Note: the PDK is modified. The flow below ran on IHP SG13G2 with a modified .lib file, in which the cells' delays, pin capacitances and power were randomly rescaled. The results are therefore not those of the original IHP SG13G2. The other PDK files (.lef, .gds, wire RC) are unchanged.

## src/rtl/core_pkg.sv

```systemverilog
// Opcode encodings and sequencer state type shared by the program-counter unit
// and the instruction decoder.
package core_pkg;

    localparam logic [2:0] COND_JUMP = 3'b101;   // instruction[5:3]

    localparam logic [1:0] FN_BZ  = 2'b00;       // instruction[2:1]
    localparam logic [1:0] FN_BC  = 2'b01;
    localparam logic [1:0] FN_BNZ = 2'b10;
    localparam logic [1:0] FN_BNC = 2'b11;

    localparam logic [4:0] OP_JMP = 5'b11000;    // instruction[5:1]
    localparam logic [4:0] OP_JSB = 5'b11001;    // instruction[5:1]
    localparam logic [5:0] OP_RET = 6'b111000;   // instruction[5:0]

    typedef enum logic [1:0] {
        RUN   = 2'd0,
        STALL = 2'd1,
        FAULT = 2'd2
    } seq_state_t;

endpackage

```

## src/rtl/return_stack.sv

```systemverilog
// Hardware LIFO of return addresses; the stack pointer alone decides full/empty,
// and pushes on full or pops on empty leave the stack untouched.
module return_stack #(
    parameter int WIDTH = 12,
    parameter int DEPTH = 8
) (
    input  logic             clk,
    input  logic             rst,
    input  logic             push,
    input  logic             pop,
    input  logic [WIDTH-1:0] push_data,
    output logic [WIDTH-1:0] top,
    output logic             full,
    output logic             empty
);

    localparam int SP_W  = $clog2(DEPTH + 1);
    localparam int IDX_W = (DEPTH > 1) ? $clog2(DEPTH) : 1;

    logic [WIDTH-1:0] mem [DEPTH];
    logic [SP_W-1:0]  sp;

    assign full  = (sp == SP_W'(DEPTH));
    assign empty = (sp == '0);
    assign top   = mem[IDX_W'(sp - SP_W'(1))];

    always_ff @(posedge clk) begin
        if (rst) begin
            sp <= '0;
        end else if (push && !full) begin
            sp <= sp + SP_W'(1);
        end else if (pop && !empty) begin
            sp <= sp - SP_W'(1);
        end
    end

    // Entry storage is don't-care after reset, so it carries no reset.
    always_ff @(posedge clk) begin
        if (push && !full) begin
            mem[IDX_W'(sp)] <= push_data;
        end
    end

endmodule

```

## src/rtl/pc_sequencer.sv

```systemverilog
// Program-counter unit: resolves branches, jumps, calls and returns, owns the
// return stack, freezes under stall and latches into FAULT on stack errors.
module pc_sequencer
    import core_pkg::*;
#(
    parameter int PC_WIDTH     = 12,
    parameter int OFFSET_WIDTH = 8,
    parameter int STACK_DEPTH  = 8
) (
    input  logic                    clk,
    input  logic                    rst,
    input  logic [5:0]              instruction,
    input  logic                    instr_valid,
    input  logic                    stall,
    input  logic                    C_out,
    input  logic                    Z_out,
    input  logic [PC_WIDTH-1:0]     jump_target,
    input  logic [OFFSET_WIDTH-1:0] branch_offset,
    output logic [PC_WIDTH-1:0]     pc,
    output logic                    branch_taken,
    output logic                    stack_overflow,
    output logic                    stack_underflow,
    output logic                    halted
);

    seq_state_t state, state_next;

    logic [PC_WIDTH-1:0]        pc_next;
    logic [PC_WIDTH-1:0]        pc_inc;
    logic signed [PC_WIDTH-1:0] offset_ext;
    logic [PC_WIDTH-1:0]        stack_top;
    logic                       stack_full, stack_empty;
    logic                       push, pop;
    logic                       set_overflow, set_underflow;
    logic                       is_cond, is_jmp, is_jsb, is_ret, cond_true;

    assign is_cond = (instruction[5:3] == COND_JUMP);
    assign is_jmp  = (instruction[5:1] == OP_JMP);
    assign is_jsb  = (instruction[5:1] == OP_JSB);
    assign is_ret  = (instruction == OP_RET);

    always_comb begin
        cond_true = 1'b0;
        case (instruction[2:1])
            FN_BZ:   cond_true = Z_out;
            FN_BC:   cond_true = C_out;
            FN_BNZ:  cond_true = !Z_out;
            default: cond_true = !C_out;
        endcase
    end

    assign pc_inc     = pc + PC_WIDTH'(1);
    assign offset_ext = {{(PC_WIDTH-OFFSET_WIDTH){branch_offset[OFFSET_WIDTH-1]}}, branch_offset};

    return_stack #(
        .WIDTH (PC_WIDTH),
        .DEPTH (STACK_DEPTH)
    ) u_return_stack (
        .clk       (clk),
        .rst       (rst),
        .push      (push),
        .pop       (pop),
        .push_data (pc_inc),
        .top       (stack_top),
        .full      (stack_full),
        .empty     (stack_empty)
    );

    always_comb begin
        state_next    = state;
        pc_next       = pc;
        push          = 1'b0;
        pop           = 1'b0;
        branch_taken  = 1'b0;
        set_overflow  = 1'b0;
        set_underflow = 1'b0;
        if (state != FAULT) begin
            if (stall) begin
                state_next = STALL;
            end else begin
                state_next = RUN;
                if (instr_valid) begin
                    if (is_cond) begin
                        branch_taken = cond_true;
                        pc_next      = cond_true ? pc_inc + offset_ext : pc_inc;
                    end else if (is_jmp) begin
                        branch_taken = 1'b1;
                        pc_next      = jump_target;
                    end else if (is_jsb) begin
                        if (stack_full) begin
                            set_overflow = 1'b1;
                            state_next   = FAULT;
                        end else begin
                            push         = 1'b1;
                            branch_taken = 1'b1;
                            pc_next      = jump_target;
                        end
                    end else if (is_ret) begin
                        if (stack_empty) begin
                            set_underflow = 1'b1;
                            state_next    = FAULT;
                        end else begin
                            pop          = 1'b1;
                            branch_taken = 1'b1;
                            pc_next      = stack_top;
                        end
                    end else begin
                        pc_next = pc_inc;
                    end
                end
            end
        end
    end

    always_ff @(posedge clk) begin
        if (rst) begin
            state           <= RUN;
            pc              <= '0;
            stack_overflow  <= 1'b0;
            stack_underflow <= 1'b0;
        end else begin
            state           <= state_next;
            pc              <= pc_next;
            stack_overflow  <= stack_overflow | set_overflow;
            stack_underflow <= stack_underflow | set_underflow;
        end
    end

    assign halted = (state == FAULT);

endmodule

```

## config.mk

```make
export PLATFORM = ihp-sg13g2
export DESIGN_NAME = pc_sequencer
export DESIGN_NICKNAME = d
export VERILOG_FILES = /design/src/rtl/core_pkg.sv /design/src/rtl/return_stack.sv /design/src/rtl/pc_sequencer.sv
export SDC_FILE = /design/constraint.sdc
export NUM_CORES = 1
export LEC_CHECK = 0
export BUFFER_PORTS_ARGS = -buffer_cell sg13g2_buf_1
export CAP_MARGIN = 5
export CORE_MARGIN = 22
export CORE_UTILIZATION = 62
export CTS_BUF_LIST = sg13g2_buf_4 sg13g2_buf_8
export DETAILED_ROUTE_END_ITERATION = 16
export GPL_TIMING_DRIVEN = 0
export LIB_FILES = /design/modified/sg13g2_stdcell_typ_1p20V_25C.lib
export PLACE_DENSITY = 0.84
export SETUP_SLACK_MARGIN = 0.05
export SLEW_MARGIN = 20
export SYNTH_ARGS = -nofsm -noshare
export SYNTH_HDL_FRONTEND = slang
export SYNTH_HIERARCHICAL = 1
export SYNTH_SLANG_ARGS = --single-unit
```

## constraint.sdc

```tcl
create_clock -name clk -period 3.4 [get_ports clk]
set_input_delay 0.68 -clock clk [delete_from_list [all_inputs] [get_ports clk]]
set_output_delay 0.68 -clock clk [all_outputs]
set_load 0.05 [all_outputs]
```

## ihp-sg13g2_excerpts/config.mk

```make
# Excerpt of ihp-sg13g2/config.mk
# A value set with ?= is a default, which the design's own settings replace.
export DONT_USE_CELLS += \
sg13g2_lgcp_1 \
sg13g2_sighold \
sg13g2_slgcp_1 \
sg13g2_dfrbp_2
export IO_PLACER_V ?= Metal2
export IO_PLACER_H ?= Metal3
export CORE_MARGIN ?= 17.5
export PLACE_DENSITY ?= 0.65
export MIN_ROUTING_LAYER    ?= Metal2
export MAX_ROUTING_LAYER    ?= Metal5
```

## ihp-sg13g2_excerpts/tech.lef

```lef
# Excerpt of ihp-sg13g2/lef/sg13g2_tech.lef
LAYER Metal2
  TYPE ROUTING ;
  DIRECTION VERTICAL ;
  PITCH 0.48 ;
  WIDTH 0.20 ;
END Metal2
LAYER Metal3
  TYPE ROUTING ;
  DIRECTION HORIZONTAL ;
  PITCH 0.42 ;
  WIDTH 0.20 ;
END Metal3
LAYER Metal4
  TYPE ROUTING ;
  DIRECTION VERTICAL ;
  PITCH 0.48 ;
  WIDTH 0.20 ;
END Metal4
LAYER Metal5
  TYPE ROUTING ;
  DIRECTION HORIZONTAL ;
  PITCH 0.42 ;
  WIDTH 0.20 ;
END Metal5
# Excerpt of ihp-sg13g2/lef/sg13g2_stdcell.lef
SITE CoreSite
  CLASS CORE ;
  SIZE 0.48 BY 3.78 ;
END CoreSite
```

## ihp-sg13g2_excerpts/setRC.tcl

```tcl
# Excerpt of ihp-sg13g2/setRC.tcl
# Resistance in kohm and capacitance in pF, per um of wire. Final timing uses extracted values instead.
set_layer_rc -layer Metal2 -resistance 2.53519E-03 -capacitance 1.69121E-04
set_layer_rc -layer Metal3 -resistance 1.54329E-03 -capacitance 1.82832E-04
set_layer_rc -layer Metal4 -resistance 6.31424E-04 -capacitance 1.66454E-04
set_layer_rc -layer Metal5 -resistance 6.84051E-04 -capacitance 8.57431E-05
set_wire_rc -signal -resistance 2.07259E-03 -capacitance 1.73072E-04
set_wire_rc -clock -resistance 2.48603E-03 -capacitance 1.44812E-04
```

## ihp-sg13g2_excerpts/modified/cells.lib

```liberty
/* Modified .lib (not the original IHP SG13G2 values) */
/* An excerpt, not the whole library; the values are the modified ones that the flow read. It holds,
   for a selection of cell families, the type with the most total area after synthesis of run 1. It
   also covers part of the worst setup path after layout of run 1. Some of that path's arcs have
   their delay table, with only the index points near the path's slews and loads. Where several
   tables fit an arc's edges, the slowest sets its delay; tables that set no delay on this path are
   left out. Further tables are examples, with their first few index points only. Everything else is
   left out. */
/* /design/modified/sg13g2_stdcell_typ_1p20V_25C.lib (modified) */
library (sg13g2_stdcell_typ_1p20V_25C) {
  delay_model : table_lookup;
  capacitive_load_unit (1,pf);
  leakage_power_unit : "1pW";
  time_unit : "1ns";
  voltage_unit : "1V";
  nom_voltage : 1.2;
  power_lut_template (POWER_7x7ds1) {
    variable_1 : input_transition_time;
    variable_2 : total_output_net_capacitance;
  }
  lu_table_template (TIMING_DELAY_7x7ds1) {
    variable_1 : input_net_transition;
    variable_2 : total_output_net_capacitance;
  }
  power_lut_template (passive_POWER_7x1ds1) {
    variable_1 : input_transition_time;
  }
  cell (sg13g2_a21oi_1) {
    area : 9.072;
    cell_leakage_power : 224.375;
    pin (Y) {
      direction : "output";
      function : "!((A1*A2)+B1)";
      max_capacitance : 0.3;
      timing () {
        related_pin : "A1";
        timing_sense : negative_unate;
        timing_type : combinational;
        cell_fall (TIMING_DELAY_7x7ds1) {
          index_1 ("0.174, 0.3294, 0.6408, 1.263");
          index_2 ("0.001, 0.0234, 0.039");
          values ( \
            "0.121613, 0.29853, 0.394008", \
            "0.156975, 0.380453, 0.491662", \
            "0.206335, 0.502683, 0.643033", \
            "0.272369, 0.676936, 0.861659" \
          );
        }
      }
      timing () {
        related_pin : "A2";
        timing_sense : negative_unate;
        timing_type : combinational;
        cell_fall (TIMING_DELAY_7x7ds1) {
          index_1 ("0.3294, 0.6408");
          index_2 ("0.001, 0.0234");
          values ( \
            "0.1649, 0.36576", \
            "0.215029, 0.482752" \
          );
        }
      }
    }
    pin (A1) {
      direction : "input";
      capacitance : 0.00394824;
      rise_capacitance : 0.00391156;
      fall_capacitance : 0.00398492;
    }
    pin (A2) {
      direction : "input";
      capacitance : 0.00399483;
      rise_capacitance : 0.00405552;
      fall_capacitance : 0.00393414;
    }
    pin (B1) {
      direction : "input";
      capacitance : 0.00377056;
      rise_capacitance : 0.00386293;
      fall_capacitance : 0.0036782;
    }
  }
  cell (sg13g2_a21oi_2) {
    area : 14.5152;
    pin (Y) {
      direction : "output";
      function : "!((A1*A2)+B1)";
      max_capacitance : 0.6;
      timing () {
        related_pin : "A1";
        timing_sense : negative_unate;
        timing_type : combinational;
        cell_fall (TIMING_DELAY_7x7ds1) {
          index_1 ("0.0966, 0.174, 0.3294");
          index_2 ("0.001, 0.0468, 0.078");
          values ( \
            "0.0892135, 0.245924, 0.336444", \
            "0.112931, 0.297485, 0.393217", \
            "0.145527, 0.379214, 0.490766" \
          );
        }
      }
    }
    pin (A1) {
      direction : "input";
      capacitance : 0.00761508;
      rise_capacitance : 0.00754312;
      fall_capacitance : 0.00768703;
    }
    pin (A2) {
      direction : "input";
      capacitance : 0.00796517;
      rise_capacitance : 0.00808448;
      fall_capacitance : 0.00784585;
    }
    pin (B1) {
      direction : "input";
      capacitance : 0.00738854;
      rise_capacitance : 0.00757396;
      fall_capacitance : 0.00720311;
    }
  }
  cell (sg13g2_a22oi_1) {
    area : 10.8486;
    pin (Y) {
      direction : "output";
      function : "!((A1*A2)+(B1*B2))";
      max_capacitance : 0.3;
      timing () {
        related_pin : "A2";
        timing_sense : negative_unate;
        timing_type : combinational;
        when : "(A1 * B1)";
        cell_rise (TIMING_DELAY_7x7ds1) {
          index_1 ("0.174, 0.3294");
          index_2 ("0.001, 0.0234");
          values ( \
            "0.154344, 0.356031", \
            "0.189794, 0.426061" \
          );
        }
      }
    }
    pin (A1) {
      direction : "input";
      capacitance : 0.00406573;
      rise_capacitance : 0.00403555;
      fall_capacitance : 0.00409591;
    }
    pin (A2) {
      direction : "input";
      capacitance : 0.00405535;
      rise_capacitance : 0.00412265;
      fall_capacitance : 0.00398807;
    }
    pin (B1) {
      direction : "input";
      capacitance : 0.00397961;
      rise_capacitance : 0.00415932;
      fall_capacitance : 0.00379992;
    }
    pin (B2) {
      direction : "input";
      capacitance : 0.00395016;
      rise_capacitance : 0.00403321;
      fall_capacitance : 0.00386712;
    }
  }
  cell (sg13g2_and3_1) {
    area : 12.7008;
    cell_leakage_power : 291.857;
    pin (X) {
      direction : "output";
      function : "(A*B*C)";
      max_capacitance : 0.3;
      timing () {
        related_pin : "A";
        timing_sense : positive_unate;
        timing_type : combinational;
        cell_rise (TIMING_DELAY_7x7ds1) {
          index_1 ("0.0186, 0.0966");
          index_2 ("0.001, 0.0234, 0.039");
          values ( \
            "0.0809104, 0.148957, 0.188524", \
            "0.10953, 0.178036, 0.217862" \
          );
        }
      }
    }
    pin (A) {
      direction : "input";
      capacitance : 0.00243429;
      rise_capacitance : 0.00242746;
      fall_capacitance : 0.00244112;
    }
    pin (B) {
      direction : "input";
      capacitance : 0.00241383;
      rise_capacitance : 0.00245427;
      fall_capacitance : 0.0023734;
    }
    pin (C) {
      direction : "input";
      capacitance : 0.00242158;
      rise_capacitance : 0.00247355;
      fall_capacitance : 0.00236962;
    }
  }
  cell (sg13g2_buf_1) {
    area : 7.2576;
    cell_leakage_power : 293.443;
    pin (X) {
      direction : "output";
      function : "A";
      max_capacitance : 0.3;
      timing () {
        related_pin : "A";
        timing_sense : positive_unate;
        timing_type : combinational;
        cell_fall (TIMING_DELAY_7x7ds1) {
          index_1 ("0.0186, 0.0966");
          index_2 ("0.0234, 0.039");
          values ( \
            "0.0949441, 0.125641", \
            "0.12508, 0.155835" \
          );
        }
      }
    }
    pin (A) {
      direction : "input";
      capacitance : 0.00224076;
      rise_capacitance : 0.0022698;
      fall_capacitance : 0.00221171;
    }
  }
  cell (sg13g2_dfrbpq_1) {
    area : 48.9888;
    cell_leakage_power : 1077.19;
    pin (Q) {
      direction : "output";
      function : "IQ";
      max_capacitance : 0.3;
      timing () {
        related_pin : "CLK";
        timing_sense : non_unate;
        timing_type : rising_edge;
        cell_rise (TIMING_DELAY_7x7ds1) {
          index_1 ("0.0186, 0.0966");
          index_2 ("0.001, 0.0234, 0.039");
          values ( \
            "0.182885, 0.259221, 0.3099", \
            "0.226843, 0.303851, 0.354667" \
          );
        }
      }
    }
    pin (CLK) {
      direction : "input";
      capacitance : 0.00301895;
      rise_capacitance : 0.00323659;
      fall_capacitance : 0.00276504;
      internal_power () {
        rise_power (passive_POWER_7x1ds1) {
          index_1 ("0.0186, 0.0966");
          values ( \
            "0.0086165, 0.00831519" \
          );
        }
      }
    }
    pin (D) {
      direction : "input";
      capacitance : 0.00154739;
      rise_capacitance : 0.00153639;
      fall_capacitance : 0.00155839;
    }
    pin (RESET_B) {
      direction : "input";
      capacitance : 0.00554446;
      rise_capacitance : 0.00555528;
      fall_capacitance : 0.00553543;
    }
    ff (IQ,IQN) {
      clear : "RESET_B'";
      clocked_on : "CLK";
      next_state : "D";
    }
  }
  cell (sg13g2_inv_1) {
    area : 5.4432;
    cell_leakage_power : 149.318;
    pin (Y) {
      direction : "output";
      function : "!(A)";
      max_capacitance : 0.3;
      timing () {
        related_pin : "A";
        timing_sense : negative_unate;
        timing_type : combinational;
        cell_rise (TIMING_DELAY_7x7ds1) {
          index_1 ("0.0186, 0.0966, 0.174");
          index_2 ("0.001, 0.0234");
          values ( \
            "0.0176856, 0.0730113", \
            "0.0342567, 0.109546", \
            "0.042535, 0.138486" \
          );
        }
      }
    }
    pin (A) {
      direction : "input";
      capacitance : 0.00301082;
      rise_capacitance : 0.00306516;
      fall_capacitance : 0.0029565;
    }
  }
  cell (sg13g2_mux2_1) {
    area : 18.144;
    cell_leakage_power : 325.167;
    pin (X) {
      direction : "output";
      function : "(!S*A0)+(S*A1)";
      max_capacitance : 0.3;
      timing () {
        related_pin : "A0";
        timing_sense : positive_unate;
        timing_type : combinational;
        cell_rise (TIMING_DELAY_7x7ds1) {
          index_1 ("0.0186, 0.0966, 0.174");
          index_2 ("0.001, 0.0234, 0.039");
          values ( \
            "0.101869, 0.192928, 0.250164", \
            "0.147661, 0.239148, 0.296509", \
            "0.178822, 0.271461, 0.329006" \
          );
        }
      }
      internal_power () {
        related_pin : "S";
        rise_power (POWER_7x7ds1) {
          index_1 ("0.0186, 0.0966, 0.174");
          index_2 ("0.001, 0.0234, 0.039");
          values ( \
            "0.00816909, 0.00851163, 0.00853638", \
            "0.00808689, 0.00841206, 0.00846462", \
            "0.00805881, 0.00832026, 0.0083757" \
          );
        }
      }
    }
    pin (A0) {
      direction : "input";
      capacitance : 0.00247469;
      rise_capacitance : 0.00251248;
      fall_capacitance : 0.00243689;
    }
    pin (A1) {
      direction : "input";
      capacitance : 0.0025673;
      rise_capacitance : 0.00260494;
      fall_capacitance : 0.00252966;
    }
    pin (S) {
      direction : "input";
      capacitance : 0.00449478;
      rise_capacitance : 0.00453597;
      fall_capacitance : 0.00445359;
    }
  }
  cell (sg13g2_nand2_1) {
    area : 7.2576;
    cell_leakage_power : 107.244;
    pin (Y) {
      direction : "output";
      function : "!(A*B)";
      max_capacitance : 0.3;
      timing () {
        related_pin : "A";
        timing_sense : negative_unate;
        timing_type : combinational;
        cell_rise (TIMING_DELAY_7x7ds1) {
          index_1 ("0.0186, 0.0966, 0.174");
          index_2 ("0.001, 0.0234");
          values ( \
            "0.0206734, 0.0790429", \
            "0.0397721, 0.117857", \
            "0.0493032, 0.14861" \
          );
        }
      }
    }
    pin (A) {
      direction : "input";
      capacitance : 0.00277049;
      rise_capacitance : 0.00281053;
      fall_capacitance : 0.00273045;
    }
    pin (B) {
      direction : "input";
      capacitance : 0.002859;
      rise_capacitance : 0.00297219;
      fall_capacitance : 0.00274579;
    }
  }
  cell (sg13g2_nor2_1) {
    area : 7.2576;
    cell_leakage_power : 190.724;
    pin (Y) {
      direction : "output";
      function : "!(A+B)";
      max_capacitance : 0.3;
      timing () {
        related_pin : "A";
        timing_sense : negative_unate;
        timing_type : combinational;
        cell_rise (TIMING_DELAY_7x7ds1) {
          index_1 ("0.0186, 0.0966");
          index_2 ("0.001, 0.0234, 0.039");
          values ( \
            "0.0373336, 0.153896, 0.233799", \
            "0.0583934, 0.181596, 0.261768" \
          );
        }
      }
    }
    pin (A) {
      direction : "input";
      capacitance : 0.003588;
      rise_capacitance : 0.00355437;
      fall_capacitance : 0.00362163;
    }
    pin (B) {
      direction : "input";
      capacitance : 0.00344449;
      rise_capacitance : 0.00353147;
      fall_capacitance : 0.0033575;
    }
  }
  cell (sg13g2_o21ai_1) {
    area : 9.072;
    cell_leakage_power : 168.431;
    pin (Y) {
      direction : "output";
      function : "!((A1+A2)*B1)";
      max_capacitance : 0.3;
      timing () {
        related_pin : "A1";
        timing_sense : negative_unate;
        timing_type : combinational;
        cell_rise (TIMING_DELAY_7x7ds1) {
          index_1 ("0.0186, 0.0966");
          index_2 ("0.0234, 0.039, 0.0648");
          values ( \
            "0.330968, 0.489856, 0.751867", \
            "0.378927, 0.538235, 0.800615" \
          );
        }
      }
      internal_power () {
        related_pin : "B1";
        rise_power (POWER_7x7ds1) {
          index_1 ("0.0186, 0.0966");
          index_2 ("0.001, 0.0234, 0.039");
          values ( \
            "0.00170888, 0.00222709, 0.0022194", \
            "0.00155412, 0.00198893, 0.00202825" \
          );
        }
      }
    }
    pin (A1) {
      direction : "input";
      capacitance : 0.00306811;
      rise_capacitance : 0.0031524;
      fall_capacitance : 0.00298382;
    }
    pin (A2) {
      direction : "input";
      capacitance : 0.00303995;
      rise_capacitance : 0.00321006;
      fall_capacitance : 0.00286983;
    }
    pin (B1) {
      direction : "input";
      capacitance : 0.00292076;
      rise_capacitance : 0.00300265;
      fall_capacitance : 0.00283887;
    }
  }
  cell (sg13g2_or2_1) {
    area : 9.072;
    cell_leakage_power : 150.512;
    pin (X) {
      direction : "output";
      function : "(A+B)";
      max_capacitance : 0.3;
      timing () {
        related_pin : "A";
        timing_sense : positive_unate;
        timing_type : combinational;
        cell_rise (TIMING_DELAY_7x7ds1) {
          index_1 ("0.0186, 0.0966");
          index_2 ("0.001, 0.0234");
          values ( \
            "0.077786, 0.168831", \
            "0.129072, 0.220839" \
          );
        }
      }
    }
    pin (A) {
      direction : "input";
      capacitance : 0.00288844;
      rise_capacitance : 0.00287738;
      fall_capacitance : 0.00289948;
    }
    pin (B) {
      direction : "input";
      capacitance : 0.00268763;
      rise_capacitance : 0.00274828;
      fall_capacitance : 0.00262697;
    }
  }
  cell (sg13g2_tiehi) {
    area : 7.2576;
    cell_leakage_power : 116.713;
    pin (L_HI) {
      direction : "output";
      function : "1";
    }
  }
  cell (sg13g2_xnor2_1) {
    area : 14.5152;
    cell_leakage_power : 481.074;
    pin (Y) {
      direction : "output";
      function : "!(A^B)";
      max_capacitance : 0.3;
    }
    pin (A) {
      direction : "input";
      capacitance : 0.00657749;
      rise_capacitance : 0.00661633;
      fall_capacitance : 0.00653866;
    }
    pin (B) {
      direction : "input";
      capacitance : 0.00595332;
      rise_capacitance : 0.00597824;
      fall_capacitance : 0.0059284;
    }
  }
  cell (sg13g2_xor2_1) {
    area : 14.5152;
    pin (X) {
      direction : "output";
      function : "(A^B)";
      max_capacitance : 0.3;
      timing () {
        related_pin : "B";
        timing_sense : non_unate;
        timing_type : combinational;
        cell_fall (TIMING_DELAY_7x7ds1) {
          index_1 ("0.0966, 0.174, 0.3294, 0.6408");
          index_2 ("0.001, 0.0234, 0.039");
          values ( \
            "0.0608872, 0.156756, 0.214315", \
            "0.0772014, 0.18976, 0.250488", \
            "0.0997352, 0.241833, 0.312567", \
            "0.131132, 0.319567, 0.408774" \
          );
        }
      }
    }
    pin (A) {
      direction : "input";
      capacitance : 0.00672197;
      rise_capacitance : 0.00680197;
      fall_capacitance : 0.00664195;
    }
    pin (B) {
      direction : "input";
      capacitance : 0.00600866;
      rise_capacitance : 0.00610362;
      fall_capacitance : 0.00591371;
    }
  }
}
```

The following results are with the modified .lib, not the original.
Use of the excerpt's cells after synthesis of run 1.
Cells by type: dfrbpq_1 (count 116, area 5682.7 um^2); mux2_1 (count 117, area 2122.8 um^2); o21ai_1 (count 52, area 471.7 um^2); nand2_1 (count 45, area 326.6 um^2); nor2_1 (count 40, area 290.3 um^2); a21oi_1 (count 29, area 263.1 um^2); xnor2_1 (count 17, area 246.8 um^2); buf_1 (count 27, area 196.0 um^2); xor2_1 (count 9, area 130.6 um^2); or2_1 (count 14, area 127.0 um^2); a22oi_1 (count 11, area 119.3 um^2); inv_1 (count 20, area 108.9 um^2); and3_1 (count 7, area 88.9 um^2); tiehi (count 2, area 14.5 um^2); other types (23) (count 137, area 2288.0 um^2); total (count 643, area 12477.2 um^2).

Cell delays on the worst setup path of the routed design of run 1. Loads are pin plus wire capacitance. Wire resistance can move a delay away from a plain table lookup.

Path kind: input to register. Input arrival: 0.6800 ns.

Arc by arc: buf_1 (pins A->X, edges fall->fall, input wire delay 0.0000 ns, input slew 0.0001 ns, load 0.0328 pF, cell delay 0.1060 ns, output arrival 0.7860 ns); o21ai_1 (pins A1->Y, edges fall->rise, input wire delay 0.0003 ns, input slew 0.0940 ns, load 0.0249 pF, cell delay 0.3925 ns, output arrival 1.1788 ns); a21oi_1 (pins A1->Y, edges rise->fall, input wire delay 0.0004 ns, input slew 0.3999 ns, load 0.0048 pF, cell delay 0.2085 ns, output arrival 1.3876 ns); a221oi_1 (pins A2->Y, edges fall->rise, input wire delay 0.0000 ns, input slew 0.1485 ns, load 0.0163 pF, cell delay 0.4217 ns, output arrival 1.8093 ns); a21oi_1 (pins A2->Y, edges rise->fall, input wire delay 0.0004 ns, input slew 0.3674 ns, load 0.0128 pF, cell delay 0.2807 ns, output arrival 2.0904 ns); o21ai_1 (pins A2->Y, edges fall->rise, input wire delay 0.0002 ns, input slew 0.1853 ns, load 0.0156 pF, cell delay 0.3375 ns, output arrival 2.4281 ns); a21oi_2 (pins A1->Y, edges rise->fall, input wire delay 0.0002 ns, input slew 0.2934 ns, load 0.0240 pF, cell delay 0.2496 ns, output arrival 2.6778 ns); a22oi_1 (pins A2->Y, edges fall->rise, input wire delay 0.0003 ns, input slew 0.1816 ns, load 0.0104 pF, cell delay 0.2414 ns, output arrival 2.9196 ns); xor2_1 (pins B->X, edges rise->fall, input wire delay 0.0002 ns, input slew 0.1972 ns, load 0.0058 pF, cell delay 0.1058 ns, output arrival 3.0255 ns); a221oi_1 (pins A2->Y, edges fall->rise, input wire delay 0.0000 ns, input slew 0.0729 ns, load 0.0027 pF, cell delay 0.2167 ns, output arrival 3.2422 ns).

Arrival: 3.2423 ns. Required time: 3.4726 ns. Slack: 0.2303 ns.

The following results are with the modified .lib, not the original.
==> key figures, run 1 <==
Layout
  • Reg area: 5683 µm²
  • Layout fillers: 765
  • Post-layout util: 0.7627
  • Footprint of the multi-input gates: 6084 µm²
  • Layout Nets: 919
  • Area grow syn2layout: 21.06%
  • Antenna Cells: 0
  • Share of cells above drive strength 1: 0.09253
  • Fin area: 15100 µm²

Logic synthesis
  • Library cells used by synthesis: 37
  • Post-synthesis instance area: 12480 µm²
  • Count leader, synth: mux2_1
  • Largest cells by area after synthesis: dfrbpq_1 (46%), mux2_1 (17%), mux4_1 (7.3%)
  • Seq/Total Area, Yosys: 0.4554
  • Yosys reg bits: 116
  • Synth cell count leaders: mux2_1 (117), dfrbpq_1 (116), o21ai_1 (52)
  • Post-Syn Instances: 643
  • Most used DFF post-synth: dfrbpq_1
  • Avg Cell Area, Syn: 19.41 µm²
  • Area leader, netlist: dfrbpq_1
  • Syn. warnings: 4
  • Synth top area share: 0.4554

Drt
  • Per-cell routed wire length: 31.81 µm
  • First DRT Iteration DRCs: 427
  • Via count: 5967
  • Drt total wl: 28530 µm
  • Drt first pass iters: 5
  • Final ANT Viol Nets: 0
  • Vias per cell: 6.652
  • DRC: 0

Hold path
  • Worst min-delay path class: reg -> reg

Power and ir drop
  • Leak Pwr: 827.3 nW
  • Power share of the combinational group: 0.053
  • Flop pwr share: 0.439
  • NetSw: 651.7 µW
  • Pint: 2.676 mW
  • Sw Ratio: 0.1958
  • Pwr Total: 3.329 mW
  • Clock power share: 0.507
  • Worst vdd ir: 2522 µV
  • Pwr/cell area: 220.4 nW/µm²

Critical path
  • Crit path cell chain: buf_1 > o21ai_1 > a21oi_1 > a221oi_1 > a21oi_1 > o21ai_1 > a21oi_2 > a22oi_1 > xor2_1 > a221oi_1
  • CP startpoint kind: input port
  • Crit Path Class: in -> reg
  • Worst endpoint required time: 3470 ps
  • Slowest cell on the critical path: a221oi_1
  • Max incr delay on CP: 420 ps
  • Arrival time worst endpoint: 3240 ps
  • CP Max Fanout: 7
  • Critical Path End Type: register

Timing
  • Setup Total Neg Slack: 0 ps
  • Final Hold Violating Endpoints: 0
  • Fin crit period: 3170 ps
  • Fin crit share: 0.9323
  • Fmax: 315.5 MHz
  • Hold slack: 336.3 ps
  • Slew headroom: 0.7381
  • Setup-failing EPs final: 0
  • Clk_skew: 6.042 ps
  • Max-fanout violation count: 1
  • Measured slew at the worst slew-check pin: 656.6 ps
  • Slew Limit Fails: 0
  • RSZ-0062 raised after global routing: false

Clock tree
  • CTS sink cnt: 116
  • Clock buffers created by TritonCTS: 49
  • Clk root buf: buf_8
  • CTS tree: built
  • CTS Buffer Depth: 3
  • Post-CTS Setup Bufs: 0
  • Worst-skew pair later-pin latency: 260 ps
  • Worst-path clk slew: 20 ps
  • H-tree depth: 5

Die
  • IO Pins: 48
  • Die Width: 185.9 µm
  • Row Count: 37
  • Die area: 34550 µm²
  • Starting density of the core: 0.6301
  • Placeable Area: 19800 µm²
  • Die extent in y: 185.9 µm
  • Tapcells inserted: 0

Flow run
  • Maxcap violations: 0

Placed design
  • HPWL after DPL: 20270 µm
  • Placer congestion estimate: 0.5140
  • Port buffer count: 46
  • Post-place instance area: 13880 µm²

GRT
  • Initial antenna violation count: 0
  • Congestion Overflow GR: 0
  • Largest net degree at the start of global routing: 17
  • Gr usage total: 0.1125
  • First-pass GRT wire length: 42940 µm
  • Vias in the first global route: 5890

Outcome
  • Outcome: complete, but fails checks
  • Violated checks: fanout limit
==> what timing repair did <==
| action | in CTS | in global routing |
|---|---|---|
| endpoints found under the setup margin | 0 | 2 |
| hold buffers | 0 | 0 |
| resized for setup | 0 | 1 |
==> sequential cells by signal, summed over array words and instances (netlist names) <==
register            count
stack_overflow          1
u_return_stack/mem     96
pc                     12
state                   2
stack_underflow         1
u_return_stack/sp       4
==> metal layers <==
metal,global-route usage,wire length [µm]
Metal2,0.3122,15030
Metal3,0.1500,11060
Metal4,0.008617,2436
Metal5,0,3
==> final cells by class <==
type | instances | area share
Multi-Input combinational cell | 453 | 0.4028
Sequential cell | 116 | 0.3762
Clock buffer | 49 | 0.07652
Tie cell | 116 | 0.05574
Buffer | 52 | 0.03928
Timing Repair Buffer | 79 | 0.03796
Inverter | 20 | 0.007207
Clock inverter | 12 | 0.004324
==> final timing paths <==
check	start	end	slack [ps]	cells after the start
worst max-delay path	branch_offset[0]	pc[11]$_SDFFE_PP0P_	230	10
worst min-delay path	stack_overflow$_SDFF_PP0_	stack_overflow$_SDFF_PP0_	340	2
worst max register to register	pc[0]$_SDFFE_PP0P_	pc[11]$_SDFFE_PP0P_	390	13
worst min register to register	stack_overflow$_SDFF_PP0_	stack_overflow$_SDFF_PP0_	340	2
==> cell families after synthesis <==
family	Yosys count	share of synthesized area
muxes	142	0.2450
DFF	116	0.4554
and+or+nand+nor	176	0.1242
xor gates and xnor gates	26	0.03025
AOI/OAI and AO/OA	109	0.08765
other	2	0.001163
buffers and inverters	72	0.05628
==> per-stage QoR <==
step | std cells | setup WS, ps
3_5_place_dp | 836 | -20.87
2_1_floorplan | 757 | 646.9
4_1_cts | 897 | 255.2
6_report | 897 | 230.3
3_3_place_gp | 803 | 119.3
5_1_grt | 897 | 70.11
==> critical path, delay by kind of cell <==
kind	cells	cell delay (ps)
AOI/OAI and AO/OA	8	2350
buffers and inverters	1	110
xor gates and xnor gates	1	110
==> power groups by stage <==
stage	sequential, mW	clock [mW]	combinational [mW]
finish	1.46	1.69	0.176
global route	1.46	1.76	0.192
CTS	1.46	1.69	0.168
detailed placement	1.47	0	0.166
global placement	1.47	0	0.156
floorplan	1.48	0	0.107
==> cell usage in the layout, fill, tap and decap left out, types with 5 or more instances in the layout <==
| cell | n |
|---|---|
| inv_1 | 32 |
| mux4_1 | 24 |
| buf_2 | 7 |
| buf_8 | 57 |
| o21ai_1 | 52 |
| nand3_1 | 9 |
| a22oi_1 | 11 |
| dfrbpq_1 | 116 |
| mux2_1 | 117 |
| and3_1 | 7 |
| a221oi_1 | 13 |
| xnor2_1 | 17 |
| tiehi | 116 |
| buf_1 | 106 |
| nor3_1 | 10 |
| nand2b_1 | 15 |
| nand4_1 | 5 |
| or2_1 | 14 |
| nor2_1 | 40 |
| a21oi_1 | 28 |
| xor2_1 | 9 |
| nand2_1 | 45 |
| buf_4 | 10 |
| nor2b_1 | 8 |
Note: power is estimated with default switching activity, not from simulation.
==> run 2: changes to the inputs <==
--- a/config.mk
+++ b/config.mk
@@ -5,15 +5,15 @@
 export SDC_FILE = /design/constraint.sdc
 export NUM_CORES = 1
 export LEC_CHECK = 0
-export BUFFER_PORTS_ARGS = -buffer_cell sg13g2_buf_1
 export CAP_MARGIN = 5
 export CORE_MARGIN = 22
-export CORE_UTILIZATION = 62
+export CORE_UTILIZATION = 64
 export CTS_BUF_LIST = sg13g2_buf_4 sg13g2_buf_8
 export DETAILED_ROUTE_END_ITERATION = 16
+export DONT_BUFFER_PORTS = 1
 export GPL_TIMING_DRIVEN = 0
 export LIB_FILES = /design/modified/sg13g2_stdcell_typ_1p20V_25C.lib
-export PLACE_DENSITY = 0.84
+export PLACE_DENSITY = 0.83
 export SETUP_SLACK_MARGIN = 0.05
 export SLEW_MARGIN = 20
 export SYNTH_ARGS = -nofsm -noshare
==> constraint.sdc (replaced) <==
create_clock -name clk -period 3.6 [get_ports clk]
set_input_delay 0.72 -clock clk [delete_from_list [all_inputs] [get_ports clk]]
set_output_delay 0.72 -clock clk [all_outputs]
set_load 0.05 [all_outputs]
The following results are with the modified .lib, not the original.
==> run 2 against run 1 <==
The flow still finishes with violations (fanout limit). Sequential share of layout area up 0.86 points. Power down 5.7%. Combinational power down 20%. Sequential power down 5%. Critical path depth down 2. Clock skew about the same. Cell count down 5.1%. Utilization up 1.7 points. First-iteration DRC count up 19%. Clock power down 5%. Die area down 2.4%.
==> key figures, run 2 (same netlist as run 1, synthesis figures left out) <==
Die
  • Row Count: 36 (-2.7%)
  • Tapcells inserted: 0 (unchanged)
  • Die Width: 183.6 µm (-1.2%)
  • IO Pins: 48 (unchanged)
  • Die extent in y: 183.6 µm (-1.2%)
  • Die area: 33720 µm² (-2.4%)
  • Starting density of the core: 0.6587 (+0.02867)
  • Placeable Area: 18940 µm² (-4.4%)

Timing
  • Measured slew at the worst slew-check pin: 688.2 ps (+31.54 ps)
  • Fin crit share: 0.8784
  • Slew Limit Fails: 0 (unchanged)
  • Setup Total Neg Slack: 0 ps (unchanged)
  • Fin crit period: 3162 ps
  • Max-fanout violation count: 1 (unchanged)
  • RSZ-0062 raised after global routing: false
  • PnR worst setup slack: 437.8 ps (+207.5 ps)
  • Slew headroom: 0.7255 (-0.01258)
  • Clk_skew: 6.193 ps (+0.1512 ps)
  • Setup-failing EPs final: 0 (unchanged)
  • Fmax: 316.2 MHz
  • Final Hold Violating Endpoints: 0 (unchanged)

Layout
  • Antenna Cells: 0 (unchanged)
  • Largest register FFs: 96 (unchanged)
  • Layout fillers: 715 (-6.5%)
  • Most flop-heavy register: u_return_stack/mem
  • Area grow syn2layout: 18.34%
  • Share of cells above drive strength 1: 0.09636 (+0.003827)
  • Most frequent cells in the layout: mux2_1 (117), dfrbpq_1 (116), tiehi (116)
  • Regs by FF count: u_return_stack/mem x96, pc x12, u_return_stack/sp x4
  • Layout Nets: 873 (-5.0%)
  • Most common cell after layout, fill and taps aside: mux2_1

Placed design
  • Port buffer count: 0 (-100%)
  • Post-Place Worst Slack: 345.2 ps (+366.1 ps)
  • Placer congestion estimate: 0.5147 (+0.14%)
  • HPWL after DPL: 19810 µm (-2.3%)

GRT
  • Gr usage total: 0.1160 (+0.003501)
  • Initial antenna violation count: 0 (unchanged)
  • Vias in the first global route: 5588 (-5.1%)
  • Largest net degree at the start of global routing: 17 (unchanged)
  • Congestion Overflow GR: 0 (unchanged)
  • First-pass GRT wire length: 43230 µm (+0.67%)

Clock tree
  • Post-CTS Setup Bufs: 0 (unchanged)
  • Worst-path clk slew: 20 ps (about the same)
  • Cts hold-fix bufs: 0 (unchanged)
  • Clk root buf: buf_8
  • Clock buffers created by TritonCTS: 49 (unchanged)
  • H-tree depth: 5 (unchanged)
  • CTS tree: built
  • Worst-skew pair later-pin latency: 260 ps (about the same)
  • Post-CTS sizing: 0 (unchanged)
  • CTS sink cnt: 116 (unchanged)
  • CTS Buffer Depth: 3 (unchanged)

Critical path
  • CP startpoint kind: input port
  • Max incr delay on CP: 580 ps (+160 ps)
  • CP Max Fanout: 8 (+1)
  • Worst endpoint required time: 2880 ps (-590 ps)
  • Crit Path Class: in -> out
  • Crit path cell chain: nand3b_1 > nor2_1 > buf_1 > buf_1 > buf_1 > buf_1 > a21oi_1 > a21oi_1
  • Slowest cell on the critical path: a21oi_1
  • CP most frequent cell: buf_1
  • Critical Path End Type: output port
  • Arrival time worst endpoint: 2440 ps (-800 ps)

Power and ir drop
  • Worst vdd ir: 3403 µV (+35%)
  • Pwr/cell area: 212.6 nW/µm² (-3.5%)
  • Leak Pwr: 748.3 nW (-9.6%)

Drt
  • First DRT Iteration DRCs: 508 (+19%)
  • Drt first pass iters: 5 (unchanged)
  • Per-cell routed wire length: 34.14 µm (+7.3%)
  • Via count: 5828 (-2.3%)
  • Final ANT Viol Nets: 0 (unchanged)
  • Vias per cell: 6.848 (+3.0%)
  • DRC: 0 (unchanged)
  • Drt total wl: 29050 µm (+1.8%)

Hold path
  • Worst min-delay path class: reg -> reg

Flow run
  • Maxcap violations: 0 (unchanged)

Outcome
  • Violated checks: fanout limit
  • Outcome: complete, but fails checks
[run 2: where the power goes]
part,internal [mW],total (mW),switching [mW]
Sequential,1.38,1.39,0.0155
Clock,1.10,1.61,0.505
Combinational,0.0431,0.140,0.0971
Total,2.52,3.14,0.617
[run 2: path summary, 6_finish.rpt]
check | from | to | slack, ps | cells past startpoint
setup / recovery | instruction[2] | branch_taken | 440 | 8
hold / removal | u_return_stack/mem[5][4]$_DFFE_PP_ | u_return_stack/mem[5][4]$_DFFE_PP_ | 390 | 1
setup reg to reg | pc[0]$_SDFFE_PP0P_ | pc[9]$_SDFFE_PP0P_ | 450 | 13
hold reg to reg | u_return_stack/mem[5][4]$_DFFE_PP_ | u_return_stack/mem[5][4]$_DFFE_PP_ | 390 | 1
[run 2: cell type report]
class,instances,area [µm²],area share
repair buffers,33,239.5,0.01622
multi-input cells,453,6078,0.4116
flip-flops and latches,116,5683,0.3849
clock inverters,12,65.32,0.004424
inverters,20,108.9,0.007373
plain buffers,52,593.3,0.04018
tie cells,116,841.9,0.05702
clock buffers,49,1156,0.07827
[run 2: per-layer routing]
metal   track usage  wire length (µm)
Metal2       0.3199             15180
Metal3       0.1538             11340
Metal4      0.01151              2533
Metal5            0                 0
[run 2: through the flow]
step	power, mW	instance area (µm²)	util	std cells	hold WS, ps
final	3.139	14770	0.7795	851	389.4
after global routing	3.211	14770	0.7795	851	402.9
after CTS	3.126	14770	0.7795	851	391.8
after detailed placement	1.532	13540	0.7150	790	380.5
after global placement	1.522	13310	0.7024	757	378.7
after floorplan	1.499	13310	-	757	362.6
[run 2: worst max-delay path, delay by kind of cell]
family	cells	cell delay, ps
and+or+nand+nor	2	390
AOI/OAI and AO/OA	2	740
buffers and inverters	4	590
